File: src/rtl/reset_pkg.sv
// rtl/reset_pkg.sv - shared state encoding and default timing for the reset sequencer
package reset_pkg;

  typedef enum logic [2:0] {
    IDLE    = 3'd0,
    HOLD    = 3'd1,
    REL_MEM = 3'd2,
    REL_REG = 3'd3,
    REL_PC  = 3'd4,
    DONE    = 3'd5
  } seq_state_t;

  localparam int DEF_HOLD_CYCLES = 4;
  localparam int DEF_GAP_CYCLES  = 2;
  localparam int DEF_CNT_W       = 8;

endpackage

File: src/rtl/seq_timer.sv
// rtl/seq_timer.sv - loadable down-counter with zero flag for hold/gap timing
module seq_timer #(
  parameter int               CNT_W       = 8,
  parameter logic [CNT_W-1:0] RESET_VALUE = '0
) (
  input  logic             clk,
  input  logic             rst_n,
  input  logic             load,
  input  logic [CNT_W-1:0] load_value,
  input  logic             dec,
  output logic             zero
);

  logic [CNT_W-1:0] count;

  // Decrement is gated on non-zero so the counter can never wrap.
  always_ff @(posedge clk or negedge rst_n) begin
    if (!rst_n) begin
      count <= RESET_VALUE;
    end else if (load) begin
      count <= load_value;
    end else if (dec && (count != '0)) begin
      count <= count - 1'b1;
    end
  end

  assign zero = (count == '0);

endmodule

File: src/rtl/reset_sequencer.sv
// rtl/reset_sequencer.sv - releases memory, register-file and PC resets in order after a request
module reset_sequencer
  import reset_pkg::*;
#(
  parameter int HOLD_CYCLES = DEF_HOLD_CYCLES,
  parameter int GAP_CYCLES  = DEF_GAP_CYCLES,
  parameter int CNT_W       = DEF_CNT_W
) (
  input  logic             CLK,
  input  logic             Reset_L,
  input  logic             Req_L,
  output logic             Rst_Mem_L,
  output logic             Rst_Reg_L,
  output logic             Rst_PC_L,
  output logic             Ready,
  output logic [CNT_W-1:0] Seq_Count
);

  localparam logic [CNT_W-1:0] HOLD_LOAD = CNT_W'(HOLD_CYCLES - 1);
  localparam logic [CNT_W-1:0] GAP_LOAD  = CNT_W'(GAP_CYCLES - 1);

  seq_state_t       state, state_next;
  logic             mem_next, reg_next, pc_next, ready_next;
  logic             timer_load, timer_dec, timer_zero, count_inc;
  logic [CNT_W-1:0] timer_value;

  seq_timer #(
    .CNT_W       (CNT_W),
    .RESET_VALUE (HOLD_LOAD)
  ) u_timer (
    .clk        (CLK),
    .rst_n      (Reset_L),
    .load       (timer_load),
    .load_value (timer_value),
    .dec        (timer_dec),
    .zero       (timer_zero)
  );

  always_comb begin
    state_next  = state;
    mem_next    = Rst_Mem_L;
    reg_next    = Rst_Reg_L;
    pc_next     = Rst_PC_L;
    ready_next  = Ready;
    timer_load  = 1'b0;
    timer_dec   = 1'b0;
    timer_value = HOLD_LOAD;
    count_inc   = 1'b0;
    // A request wins in every state, including mid-hold and DONE.
    if (!Req_L) begin
      state_next = HOLD;
      mem_next   = 1'b0;
      reg_next   = 1'b0;
      pc_next    = 1'b0;
      ready_next = 1'b0;
      timer_load = 1'b1;
    end else begin
      case (state)
        IDLE: ;
        HOLD: begin
          if (timer_zero) begin
            state_next  = REL_MEM;
            mem_next    = 1'b1;
            timer_load  = 1'b1;
            timer_value = GAP_LOAD;
          end else begin
            timer_dec = 1'b1;
          end
        end
        REL_MEM: begin
          if (timer_zero) begin
            state_next  = REL_REG;
            reg_next    = 1'b1;
            timer_load  = 1'b1;
            timer_value = GAP_LOAD;
          end else begin
            timer_dec = 1'b1;
          end
        end
        REL_REG: begin
          if (timer_zero) begin
            state_next = REL_PC;
            pc_next    = 1'b1;
          end else begin
            timer_dec = 1'b1;
          end
        end
        REL_PC: begin
          state_next = DONE;
          ready_next = 1'b1;
          count_inc  = 1'b1;
        end
        DONE:    state_next = IDLE;
        default: begin
          state_next = HOLD;
          mem_next   = 1'b0;
          reg_next   = 1'b0;
          pc_next    = 1'b0;
          ready_next = 1'b0;
          timer_load = 1'b1;
        end
      endcase
    end
  end

  always_ff @(posedge CLK or negedge Reset_L) begin
    if (!Reset_L) begin
      state     <= HOLD;
      Rst_Mem_L <= 1'b0;
      Rst_Reg_L <= 1'b0;
      Rst_PC_L  <= 1'b0;
      Ready     <= 1'b0;
      Seq_Count <= '0;
    end else begin
      state     <= state_next;
      Rst_Mem_L <= mem_next;
      Rst_Reg_L <= reg_next;
      Rst_PC_L  <= pc_next;
      Ready     <= ready_next;
      if (count_inc && (Seq_Count != {CNT_W{1'b1}})) begin
        Seq_Count <= Seq_Count + 1'b1;
      end
    end
  end

endmodule

File: config.mk
export PLATFORM = asap7
export DESIGN_NAME = reset_sequencer
export DESIGN_NICKNAME = d
export VERILOG_FILES = /design/src/rtl/reset_pkg.sv /design/src/rtl/seq_timer.sv /design/src/rtl/reset_sequencer.sv
export SDC_FILE = /design/constraint.sdc
export NUM_CORES = 1
export LEC_CHECK = 0
export ABC_AREA = 1
export BUFFER_PORTS_ARGS = -buffer_cell BUFx4_ASAP7_75t_R
export CORE_MARGIN = 0.5
export CORE_UTILIZATION = 60
export CORNER = TC
export CTS_CLUSTER_SIZE = 28
export DETAILED_ROUTE_END_ITERATION = 8
export PLACE_DENSITY = 0.89
export SLEW_MARGIN = 0
export SYNTH_ARGS = -nofsm -noshare
export SYNTH_HDL_FRONTEND = slang
export SYNTH_SLANG_ARGS = --single-unit
File: constraint.sdc
# times in ps, capacitances in fF
create_clock -name CLK -period 380 [get_ports CLK]
set_input_delay 57 -clock CLK [delete_from_list [all_inputs] [get_ports CLK]]
set_output_delay 57 -clock CLK [all_outputs]
set_load 2 [all_outputs]
==> results of run 1 <==
[layout by cell type (no fill, tap or decap), drive strengths merged, types with 6 or more instances in the layout]
| cell | synthesis | routed |
|---|---|---|
| DFFASRHQN | 23 | 23 |
| TIEHI | 1 | 23 |
| INV | 23 | 23 |
| NAND2 | 19 | 19 |
| BUF | 2 | 18 |
| AOI21 | 13 | 13 |
| NOR2 | 13 | 13 |
| OAI21 | 10 | 10 |
| AO21 | 7 | 7 |
| AND3 | 7 | 7 |
| AND2 | 6 | 6 |
[kinds of logic (layout without fill, tap and decap cells)]
group / Yosys count / after routing
and+or+nand+nor: 58 / 58
AOI/OAI and AO/OA: 35 / 35
DFF: 23 / 23
buffers and inverters: 25 / 41
other: 1 / 23
xor gates and xnor gates: 4 / 4
[power groups by stage]
stage          sequential, mW  clock [mW]  combinational, mW
6_report               0.0567      0.0412             0.0345
5_1_grt                0.0570      0.0438             0.0361
4_1_cts                0.0567      0.0420             0.0345
3_5_place_dp           0.0586           0             0.0344
3_3_place_gp           0.0584           0             0.0338
2_1_floorplan          0.0569           0             0.0307
[cell type report]
class | instances | area [um2] | area share, %
Inverter | 23 | 1.12 | 4.50
Tie cell | 23 | 1.01 | 4.03
Sequential cell | 23 | 8.72 | 34.9
Clock buffer | 4 | 0.423 | 1.69
Tap cell | 42 | 1.22 | 4.91
Timing Repair Buffer | 14 | 1.43 | 5.72
Multi-Input combinational cell | 97 | 11.0 | 44.2
[synth_stat cells]
cell | count | area, um2
OAI21x1 | 10 | 1.17
AND3x1 | 6 | 0.525
OA22x2 | 1 | 0.146
OR3x1 | 2 | 0.175
BUFx6f | 1 | 0.146
TIEHIx1 | 1 | 0.0437
DFFASRHQNx1 | 23 | 8.72
XOR2x2 | 3 | 0.481
INVx4 | 1 | 0.0875
NAND3x1 | 4 | 0.642
INVx1 | 18 | 0.787
AOI21x1 | 13 | 1.52
NOR2x1 | 8 | 0.700
NOR3x1 | 3 | 0.481
NOR2x2 | 5 | 0.729
AND2x4 | 1 | 0.146
AND3x2 | 1 | 0.102
NAND2x2 | 5 | 0.729
INVx3 | 1 | 0.0729
OA21x2 | 2 | 0.204
INVx2 | 3 | 0.175
BUFx4f | 1 | 0.117
AOI211x1 | 1 | 0.175
AO32x1 | 1 | 0.117
XOR2x1 | 1 | 0.175
NAND2x1 | 14 | 1.22
OR2x2 | 3 | 0.262
NAND3x2 | 1 | 0.292
AO21x1 | 7 | 0.612
AND2x2 | 5 | 0.437
[stage by stage]
step / hold WS (ps) / power, mW / std cells / setup slack, ps
4_1_cts: 8.80 / 0.133 / 226 / 89.6
6_report: 8.48 / 0.132 / 226 / 87.3
3_3_place_gp: 60.3 / 0.0922 / 222 / 97.3
2_1_floorplan: 30.3 / 0.0875 / 168 / 135
3_5_place_dp: 61.4 / 0.0930 / 222 / 91.6
5_1_grt: 7.09 / 0.137 / 226 / 76.2
[metal layers]
layer | part of all wire (%) | GRT usage (%) | vias up
M1 | - | - | 518
M2 | 36 | 20.3 | 768
M3 | 54 | 17.9 | 79
M4 | 7.8 | 1.89 | 13
M5 | 2.3 | 2.34 | 0
M6 | 0 | 0 | 0
M7 | 0 | 0 | -
[worst paths after layout]
| path | to | depth (start not counted) | slack [ps] |
|---|---|---|---|
| setup / recovery | u_timer.count[0] | 5 | 87 |
| hold / removal | Rst_Mem_L | 1 | 8 |
| setup reg to reg | u_timer.count[0] | 5 | 87 |
| hold reg to reg | Rst_Mem_L | 1 | 59 |
| max in group asynchronous | u_timer.count[1] | 1 | 327 |
| min in group CLK | Rst_PC_L | 3 | 51 |
[worst max-delay path: stages (launching register included)]
cell         delay, ps
DFFASRHQNx1        100
NAND2x2             38
NAND2x1             18
AOI21x1             61
NAND2x1             31
NAND3x1             26
[flip-flops by register name (all words and copies together), names as in the netlist]
name and cells:
Rst_Reg_L 1, state 3, u_timer.count 8, Seq_Count 8, Ready 1, Rst_PC_L 1, Rst_Mem_L 1
==> results.sh, run 1 <==
export IMPL_combPwrFrac_pct=26.1
export IMPL_fin_nets=188
export IMPL_max_clock_freq_mhz=3420
export IMPL_grt_pass1_vias=1324
export IMPL_antenna_left=0
export IMPL_drc=0
export IMPL_cp_required_ps=414
export IMPL_synthCells=146
export IMPL_ys_ff_latch=23
export IMPL_ir_drop_mv=3.52
export IMPL_path_clk_slew_ps=39
export IMPL_crit_type="reg2reg"
export IMPL_syn2layout_area_growth_pct=17.8
export IMPL_post_cts_setup_buffer_count=0
export IMPL_cts_buffers=3
export IMPL_drt_iter0_markers=30
export IMPL_drive_gt1_share_pct=27.2
export IMPL_cts_sinks=23
export IMPL_p_leak_nw=18.9
export IMPL_seq_power_share_pct=42.8
export IMPL_layout_min_cycle_time_ps=293
export IMPL_fin_area_um2=25.0
export IMPL_reg2reg_from="state[0]"
export IMPL_wl_per_cell_um=1.36
export IMPL_m4WireLength_um=24
export IMPL_dp_hpwl_um=245
export IMPL_cp_end_kind="flip-flop"
export IMPL_grt_first_pass_wirelength_um=548
export IMPL_cts_resized=0
export IMPL_timing_final_crit_share_pct=77.0
export IMPL_hold_viol=0
export IMPL_initial_core_util_pct=63.5
export IMPL_num_antenna_cells=0
export IMPL_hold_path_class="in2async"
export IMPL_grt_max_degree=24
export IMPL_synth_compound_area_share_pct=18.6
export IMPL_yosysUniqueCellTypes=30
export IMPL_power_density_nw_per_um2=5300
export IMPL_timing_worst_slew_pin_value_ps=121
export IMPL_synth_warnings=1
export IMPL_cts_root_buf="BUFx2"
export IMPL_cp_max_fo=13
export IMPL_clkPwrFrac_pct=31.1
export IMPL_holdBufCountCts=0
export IMPL_synth_area_um2=21.2
export IMPL_fp_dieH_um=6.94
export IMPL_drv_slew=0
export IMPL_swShare_pct=37.8
export IMPL_cts_buffer_depth=2
export IMPL_core_area_um2=33.4
export IMPL_synth_xor_area_share_pct=3.10
export IMPL_cp_startpoint="state[0]"
export IMPL_switching_power_mw=0.0500
export IMPL_io_buffer_count=14
export IMPL_wl_m3_um=165
export IMPL_slew_limit_headroom_pct=62.0
export IMPL_gp_congestion=0.501
export IMPL_clock_latency_ps=49
export IMPL_rsz0062_at_grt="no"
export IMPL_p_int_mw=0.0824
export IMPL_status="finished, final reports clean"
export IMPL_grt_overflow=0
export IMPL_tritoncts="built"
export IMPL_fin_worst_skew_ps=4.55
export IMPL_yosys_area_share_simple_pct=30.4
export IMPL_vias=1378
export IMPL_finalSetupViolCount=0
export IMPL_viasPerCell=6.10
export IMPL_syn_area_per_cell_um2=0.145
export IMPL_wirelength_m2_um=110
export IMPL_place_area_um2=24.5
export IMPL_synth_fa_ha_area_share_pct=0
export IMPL_fillers=166
export IMPL_h_tree_depth=1
export IMPL_grt_util_all_layers_pct=8.65
export IMPL_num_rows=21
export IMPL_drtPass1Iterations=4
export IMPL_maxCapViolCount=0
export IMPL_die_width_um=6.94
export IMPL_pin_count=15
export IMPL_synth_comb_area_leader="simple AND/OR/NAND/NOR gates"
export IMPL_startpoint_type="flip-flop"
export IMPL_routed_wl_um=308
export IMPL_crit_arrival_ps=327
export IMPL_die_area_um2=48.2
export IMPL_final_core_utilization_pct=74.8
export IMPL_finalSetupTns_ps=0
export IMPL_ys_seq_area_share_pct=41.2
No activity file was read; power rests on OpenSTA's default activity.
==> run 2: changes to the inputs <==
--- a/config.mk
+++ b/config.mk
@@ -8,11 +8,11 @@
 export ABC_AREA = 1
 export BUFFER_PORTS_ARGS = -buffer_cell BUFx4_ASAP7_75t_R
 export CORE_MARGIN = 0.5
-export CORE_UTILIZATION = 60
+export CORE_UTILIZATION = 59
 export CORNER = TC
 export CTS_CLUSTER_SIZE = 28
 export DETAILED_ROUTE_END_ITERATION = 8
-export PLACE_DENSITY = 0.89
+export PLACE_DENSITY = 0.88
 export SLEW_MARGIN = 0
 export SYNTH_ARGS = -nofsm -noshare
 export SYNTH_HDL_FRONTEND = slang
==> constraint.sdc (replaced) <==
# times in ps, capacitances in fF
create_clock -name CLK -period 280 [get_ports CLK]
set_input_delay 42 -clock CLK [delete_from_list [all_inputs] [get_ports CLK]]
set_output_delay 42 -clock CLK [all_outputs]
set_load 2 [all_outputs]
==> run 2 against run 1 <==
Net effect: combinational power up 49%; sequential power up 33%; setup slack worse by 75 ps; sequential share of layout area down 0.72 points; non-clock buffer count up 7; count of clock-buffer cells in the layout unchanged; via count down 0.87%; clock power up 5.3%; design area up 2.1%; clock skew down 0.36 ps; worst hold slack better by 2.2 ps; critical path type unchanged.
==> results.sh, run 2 (synthesized netlist as in run 1, its figures left out) <==
export IMPL_syn2layout_area_growth_pct=20.3
export IMPL_gp_congestion=0.506
export IMPL_fin_worst_skew_ps=4.19
export IMPL_grt_max_degree=24
export IMPL_path_clk_slew_ps=38
export IMPL_switching_power_mw=0.0674
export IMPL_finalSetupViolCount=0
export IMPL_timing_rr_end="u_timer.count[6]"
export IMPL_wirelength_m2_um=114
export IMPL_antenna_left=0
export IMPL_drive_gt1_share_pct=29.8
export IMPL_num_antenna_cells=0
export IMPL_crit_type="reg2reg"
export IMPL_num_rows=22
export IMPL_cp_end_kind="flip-flop"
export IMPL_hold_viol=0
export IMPL_ir_drop_mv=2.64
export IMPL_startpoint_type="flip-flop"
export IMPL_p_int_mw=0.103
export IMPL_clock_latency_ps=48
export IMPL_wl_per_cell_um=1.37
export IMPL_drv_slew=0
export IMPL_die_width_um=6.99
export IMPL_pin_count=15
export IMPL_cts_buffer_depth=2
export IMPL_wl_m3_um=184
export IMPL_power_density_nw_per_um2=6670
export IMPL_grt_first_pass_wirelength_um=561
export IMPL_final_cell_mix="23 x DFFASRHQNx1, 23 x TIEHIx1, 18 x INVx1"
export IMPL_pre_cts_ws_ps=12.4
export IMPL_max_clock_freq_mhz=3730
export IMPL_grt_util_all_layers_pct=9.03
export IMPL_drc=0
export IMPL_routed_wl_um=322
export IMPL_hold_path_class="in2async"
export IMPL_fillers=172
export IMPL_drtPass1Iterations=2
export IMPL_cts_root_buf="BUFx2"
export IMPL_cp_required_ps=329
export IMPL_r2r_cells=7
export IMPL_power_mw=0.170
export IMPL_h_tree_depth=1
export IMPL_slew_limit_headroom_pct=69.3
export IMPL_combPwrFrac_pct=30.2
export IMPL_top_regs="Seq_Count (8), u_timer.count (8), state (3)"
export IMPL_maxCapViolCount=0
export IMPL_grt_pass1_vias=1374
export IMPL_reg2reg_from="u_timer.count[0]"
export IMPL_fp_dieH_um=6.99
export IMPL_post_cts_setup_buffer_count=0
export IMPL_fin_nets=195
export IMPL_cts_buffers=3
export IMPL_tritoncts="built"
export IMPL_dp_hpwl_um=266
export IMPL_r2r_setup_slack_ps=12
export IMPL_vias=1366
export IMPL_final_cell_count_no_fill=235
export IMPL_timing_worst_slew_pin_value_ps=98.4
export IMPL_finalSetupTns_ps=0
export IMPL_crit_arrival_ps=317
export IMPL_die_area_um2=48.9
export IMPL_initial_core_util_pct=60.0
export IMPL_timing_final_crit_share_pct=95.7
export IMPL_m4WireLength_um=16
export IMPL_layout_min_cycle_time_ps=268
export IMPL_cts_sinks=23
export IMPL_core_area_um2=35.3
export IMPL_cts_resized=0
export IMPL_highest_layer="M5"
export IMPL_p_leak_nw=19.6
export IMPL_cp_max_fo=8
export IMPL_swShare_pct=39.6
export IMPL_dp_cells=230
export IMPL_drt_iter0_markers=37
export IMPL_io_buffer_count=14
export IMPL_clkPwrFrac_pct=25.5
export IMPL_grt_overflow=0
export IMPL_setup_ws_ps=12.1
export IMPL_status="finished, final reports clean"
export IMPL_viasPerCell=5.81
export IMPL_seq_power_share_pct=44.3
export IMPL_rsz0062_at_grt="no"
==> run 2: cell type report <==
class                      instances  area (um2)  share of cell area, %
multi-input combinational         97        11.0                   43.3
sequential                        23        8.72                   34.2
timing repair buffer              21        2.03                   7.95
tap                               44        1.28                   5.03
inverter                          23        1.12                   4.41
tie                               23        1.01                   3.95
clock buffer                       4       0.292                   1.14
==> run 2: how the worst max path moves through the flow <==
stage,to,start,depth (start not counted)
2_1_floorplan,u_timer.count[2],u_timer.count[0],6
3_3_place_gp,u_timer.count[5],u_timer.count[0],6
3_5_place_dp,u_timer.count[5],u_timer.count[0],6
4_1_cts,u_timer.count[6],u_timer.count[0],7
5_1_grt,u_timer.count[6],u_timer.count[0],7
6_report,u_timer.count[6],u_timer.count[0],7
==> run 2: metrics by stage <==
stage	hold WS (ps)	utilization (%)	instance area (um2)
final	10.7	72.2	25.5
after global routing	8.96	72.2	25.5
after CTS	10.2	72.2	25.5
after detailed placement	54.7	71.2	25.1
after global placement	54.4	71.2	25.1
after floorplan	15.3	-	22.1
==> run 2: per-layer routing <==
layer  up-vias  global-route usage (%)
M4          11                    1.62
M5           0                    2.72
M3          56                    20.6
M2         768                    18.8
M7           -                       0
M1         531                       -
M6           0                       0
==> run 2: worst max-delay path, stage by stage (launching register included) <==
cell         delay (ps)
DFFASRHQNx1          83
NAND2x2              30
NOR2x2               26
AOI21x1              46
BUFx3                39
INVx1                14
NOR3x1               16
NOR2x1               14
==> run 2: power groups by stage <==
stage                     registers, mW  logic, mW  clock network, mW
after detailed placement         0.0778     0.0510                  0
after global routing             0.0756     0.0538             0.0463
final                            0.0754     0.0513             0.0434
after CTS                        0.0753     0.0513             0.0442
after floorplan                  0.0772     0.0416                  0
after global placement           0.0776     0.0500                  0
==> run 2: timing repair <==
action,4_1_cts,5_1_grt
hold endpoints to repair,20,0
endpoints found under the setup margin,0,0
hold buffers,1,0
==> run 3: changes to the inputs <==
--- a/config.mk
+++ b/config.mk
@@ -13,6 +13,7 @@
 export CTS_CLUSTER_SIZE = 28
 export DETAILED_ROUTE_END_ITERATION = 8
 export PLACE_DENSITY = 0.88
+export REMOVE_ABC_BUFFERS = 1
 export SLEW_MARGIN = 0
 export SYNTH_ARGS = -nofsm -noshare
 export SYNTH_HDL_FRONTEND = slang
==> run 3 against run 2 <==
Net effect: register-to-register slack is essentially flat; first-iteration DRC count shrank 22%; setup slack lost 1.4 ps; combinational power is 1% higher; critical path depth down 1; fmax is 0.53% lower; final cell count unchanged; die area stayed put; flip-flop and latch count unchanged; clock skew up 1.8 ps; design area about the same; sequential share of layout area barely moved; critical path type unchanged; largest power group unchanged.
==> results.sh, run 3 (synthesized netlist as in run 1, its figures left out) <==
export IMPL_finalSetupTns_ps=0
export IMPL_h_tree_depth=1
export IMPL_holdBufCountCts=1
export IMPL_tritoncts="built"
export IMPL_viasPerCell=5.66
export IMPL_vias=1330
export IMPL_grt_first_pass_wirelength_um=566
export IMPL_post_cts_setup_buffer_count=0
export IMPL_dp_hpwl_um=264
export IMPL_top_regs="Seq_Count (8), u_timer.count (8), state (3)"
export IMPL_maxCapViolCount=0
export IMPL_crit_arrival_ps=305
export IMPL_cp_startpoint="u_timer.count[0]"
export IMPL_ir_drop_mv=2.68
export IMPL_dp_cells=230
export IMPL_final_core_utilization_pct=72.3
export IMPL_fin_area_um2=25.5
export IMPL_layout_min_cycle_time_ps=269
export IMPL_grt_pass1_vias=1337
export IMPL_rsz0062_at_grt="no"
export IMPL_top_usage_layer="M3"
export IMPL_drt_iter0_markers=29
export IMPL_grt_max_degree=24
export IMPL_hold_viol=0
export IMPL_fin_worst_skew_ps=5.95
export IMPL_grt_overflow=0
export IMPL_final_cell_count_no_fill=235
export IMPL_use_m4_pct=1.62
export IMPL_antenna_left=0
export IMPL_wl_per_cell_um=1.36
export IMPL_reg2reg_from="u_timer.count[0]"
export IMPL_num_rows=22
export IMPL_gp_congestion=0.495
export IMPL_final_cell_mix="23 x DFFASRHQNx1, 23 x TIEHIx1, 18 x INVx1"
export IMPL_cts_resized=0
export IMPL_fin_nets=195
export IMPL_hold_path_class="in2async"
export IMPL_cts_root_buf="BUFx2"
export IMPL_power_density_nw_per_um2=6710
export IMPL_drtPass1Iterations=2
export IMPL_crit_type="reg2reg"
export IMPL_finalSetupViolCount=0
export IMPL_die_width_um=6.99
export IMPL_p_leak_nw=19.8
export IMPL_max_clock_freq_mhz=3710
export IMPL_path_clk_slew_ps=43
export IMPL_initial_core_util_pct=60.0
export IMPL_drive_gt1_share_pct=29.8
export IMPL_cts_buffer_depth=2
export IMPL_timing_final_crit_share_pct=96.2
export IMPL_cp_max_fo=7
export IMPL_syn2layout_area_growth_pct=20.4
export IMPL_core_area_um2=35.3
export IMPL_io_buffer_count=14
export IMPL_cts_sinks=23
export IMPL_grt_util_m2_pct=19.3
export IMPL_place_area_um2=25.1
export IMPL_num_antenna_cells=0
export IMPL_startpoint_type="flip-flop"
export IMPL_cts_buffers=3
export IMPL_pin_count=15
export IMPL_timing_worst_slew_pin_value_ps=96.2
export IMPL_use_m3_pct=20.8
export IMPL_die_area_um2=48.9
export IMPL_cp_required_ps=316
export IMPL_slew_limit_headroom_pct=69.9
export IMPL_status="finished, final reports clean"
export IMPL_cp_end_kind="flip-flop"
export IMPL_clock_latency_ps=51
export IMPL_drc=0
export IMPL_drv_slew=0
export IMPL_grt_util_all_layers_pct=9.19
export IMPL_routed_wl_um=320
export IMPL_fp_dieH_um=6.99
-- run 3: changes by cell type in the layout (fill, tap and decap cells not counted) --
cell | before | now
BUFx2 | 5 | 4
INVx4 | 1 | 2
-- run 3: path summary, 6_finish.rpt --
path | slack (ps) | end | cells past startpoint
worst min-delay path | 7 | Rst_PC_L | 2
worst max-delay path | 11 | u_timer.count[2] | 6
worst max register to register | 11 | u_timer.count[2] | 6
max in group asynchronous | 228 | state[0] | 2
min in group CLK | 34 | Rst_PC_L | 3
worst min register to register | 58 | Rst_Mem_L | 1
-- run 3: critical path, stage by stage, from the launching register on --
cell	delay, ps
DFFASRHQNx1	86
NAND2x2	31
NOR2x2	26
AND2x2	30
AOI21x1	34
INVx2	26
AOI21x1	19
-- run 3: area by class of cell --
cell class / instances / area, um2
timing repair buffer: 21 / 2.03
inverter: 23 / 1.12
sequential: 23 / 8.72
clock buffer: 3 / 0.219
tap: 44 / 1.28
tie: 23 / 1.01
clock inverter: 1 / 0.0875
fill: 191 / 9.78
multi-input combinational: 97 / 11.0
-- run 3: routing by layer --
layer | wire (um) | part of all wire [%] | vias up
M1 | - | - | 531
M2 | 112 | 35 | 732
M3 | 182 | 57 | 57
M4 | 18 | 5.6 | 10
M5 | 7 | 2.2 | 0
M6 | 0 | 0 | 0
M7 | 0 | 0 | -
-- run 3: power breakdown --
part           switching [mW]  leakage [nW]  internal, mW
registers             0.00664          3.59        0.0684
clock network          0.0314         0.307        0.0129
logic                  0.0322          15.9        0.0196
-- run 3: metrics by stage --
step | total power, mW | setup WS (ps) | hold slack (ps)
final | 0.171 | 10.7 | 6.82
after global routing | 0.177 | 3.65 | 5.49
after CTS | 0.172 | 12.1 | 7.36
after detailed placement | 0.129 | 13.6 | 54.8
after global placement | 0.128 | 17.9 | 54.7
after floorplan | 0.116 | 7.07 | 15.3
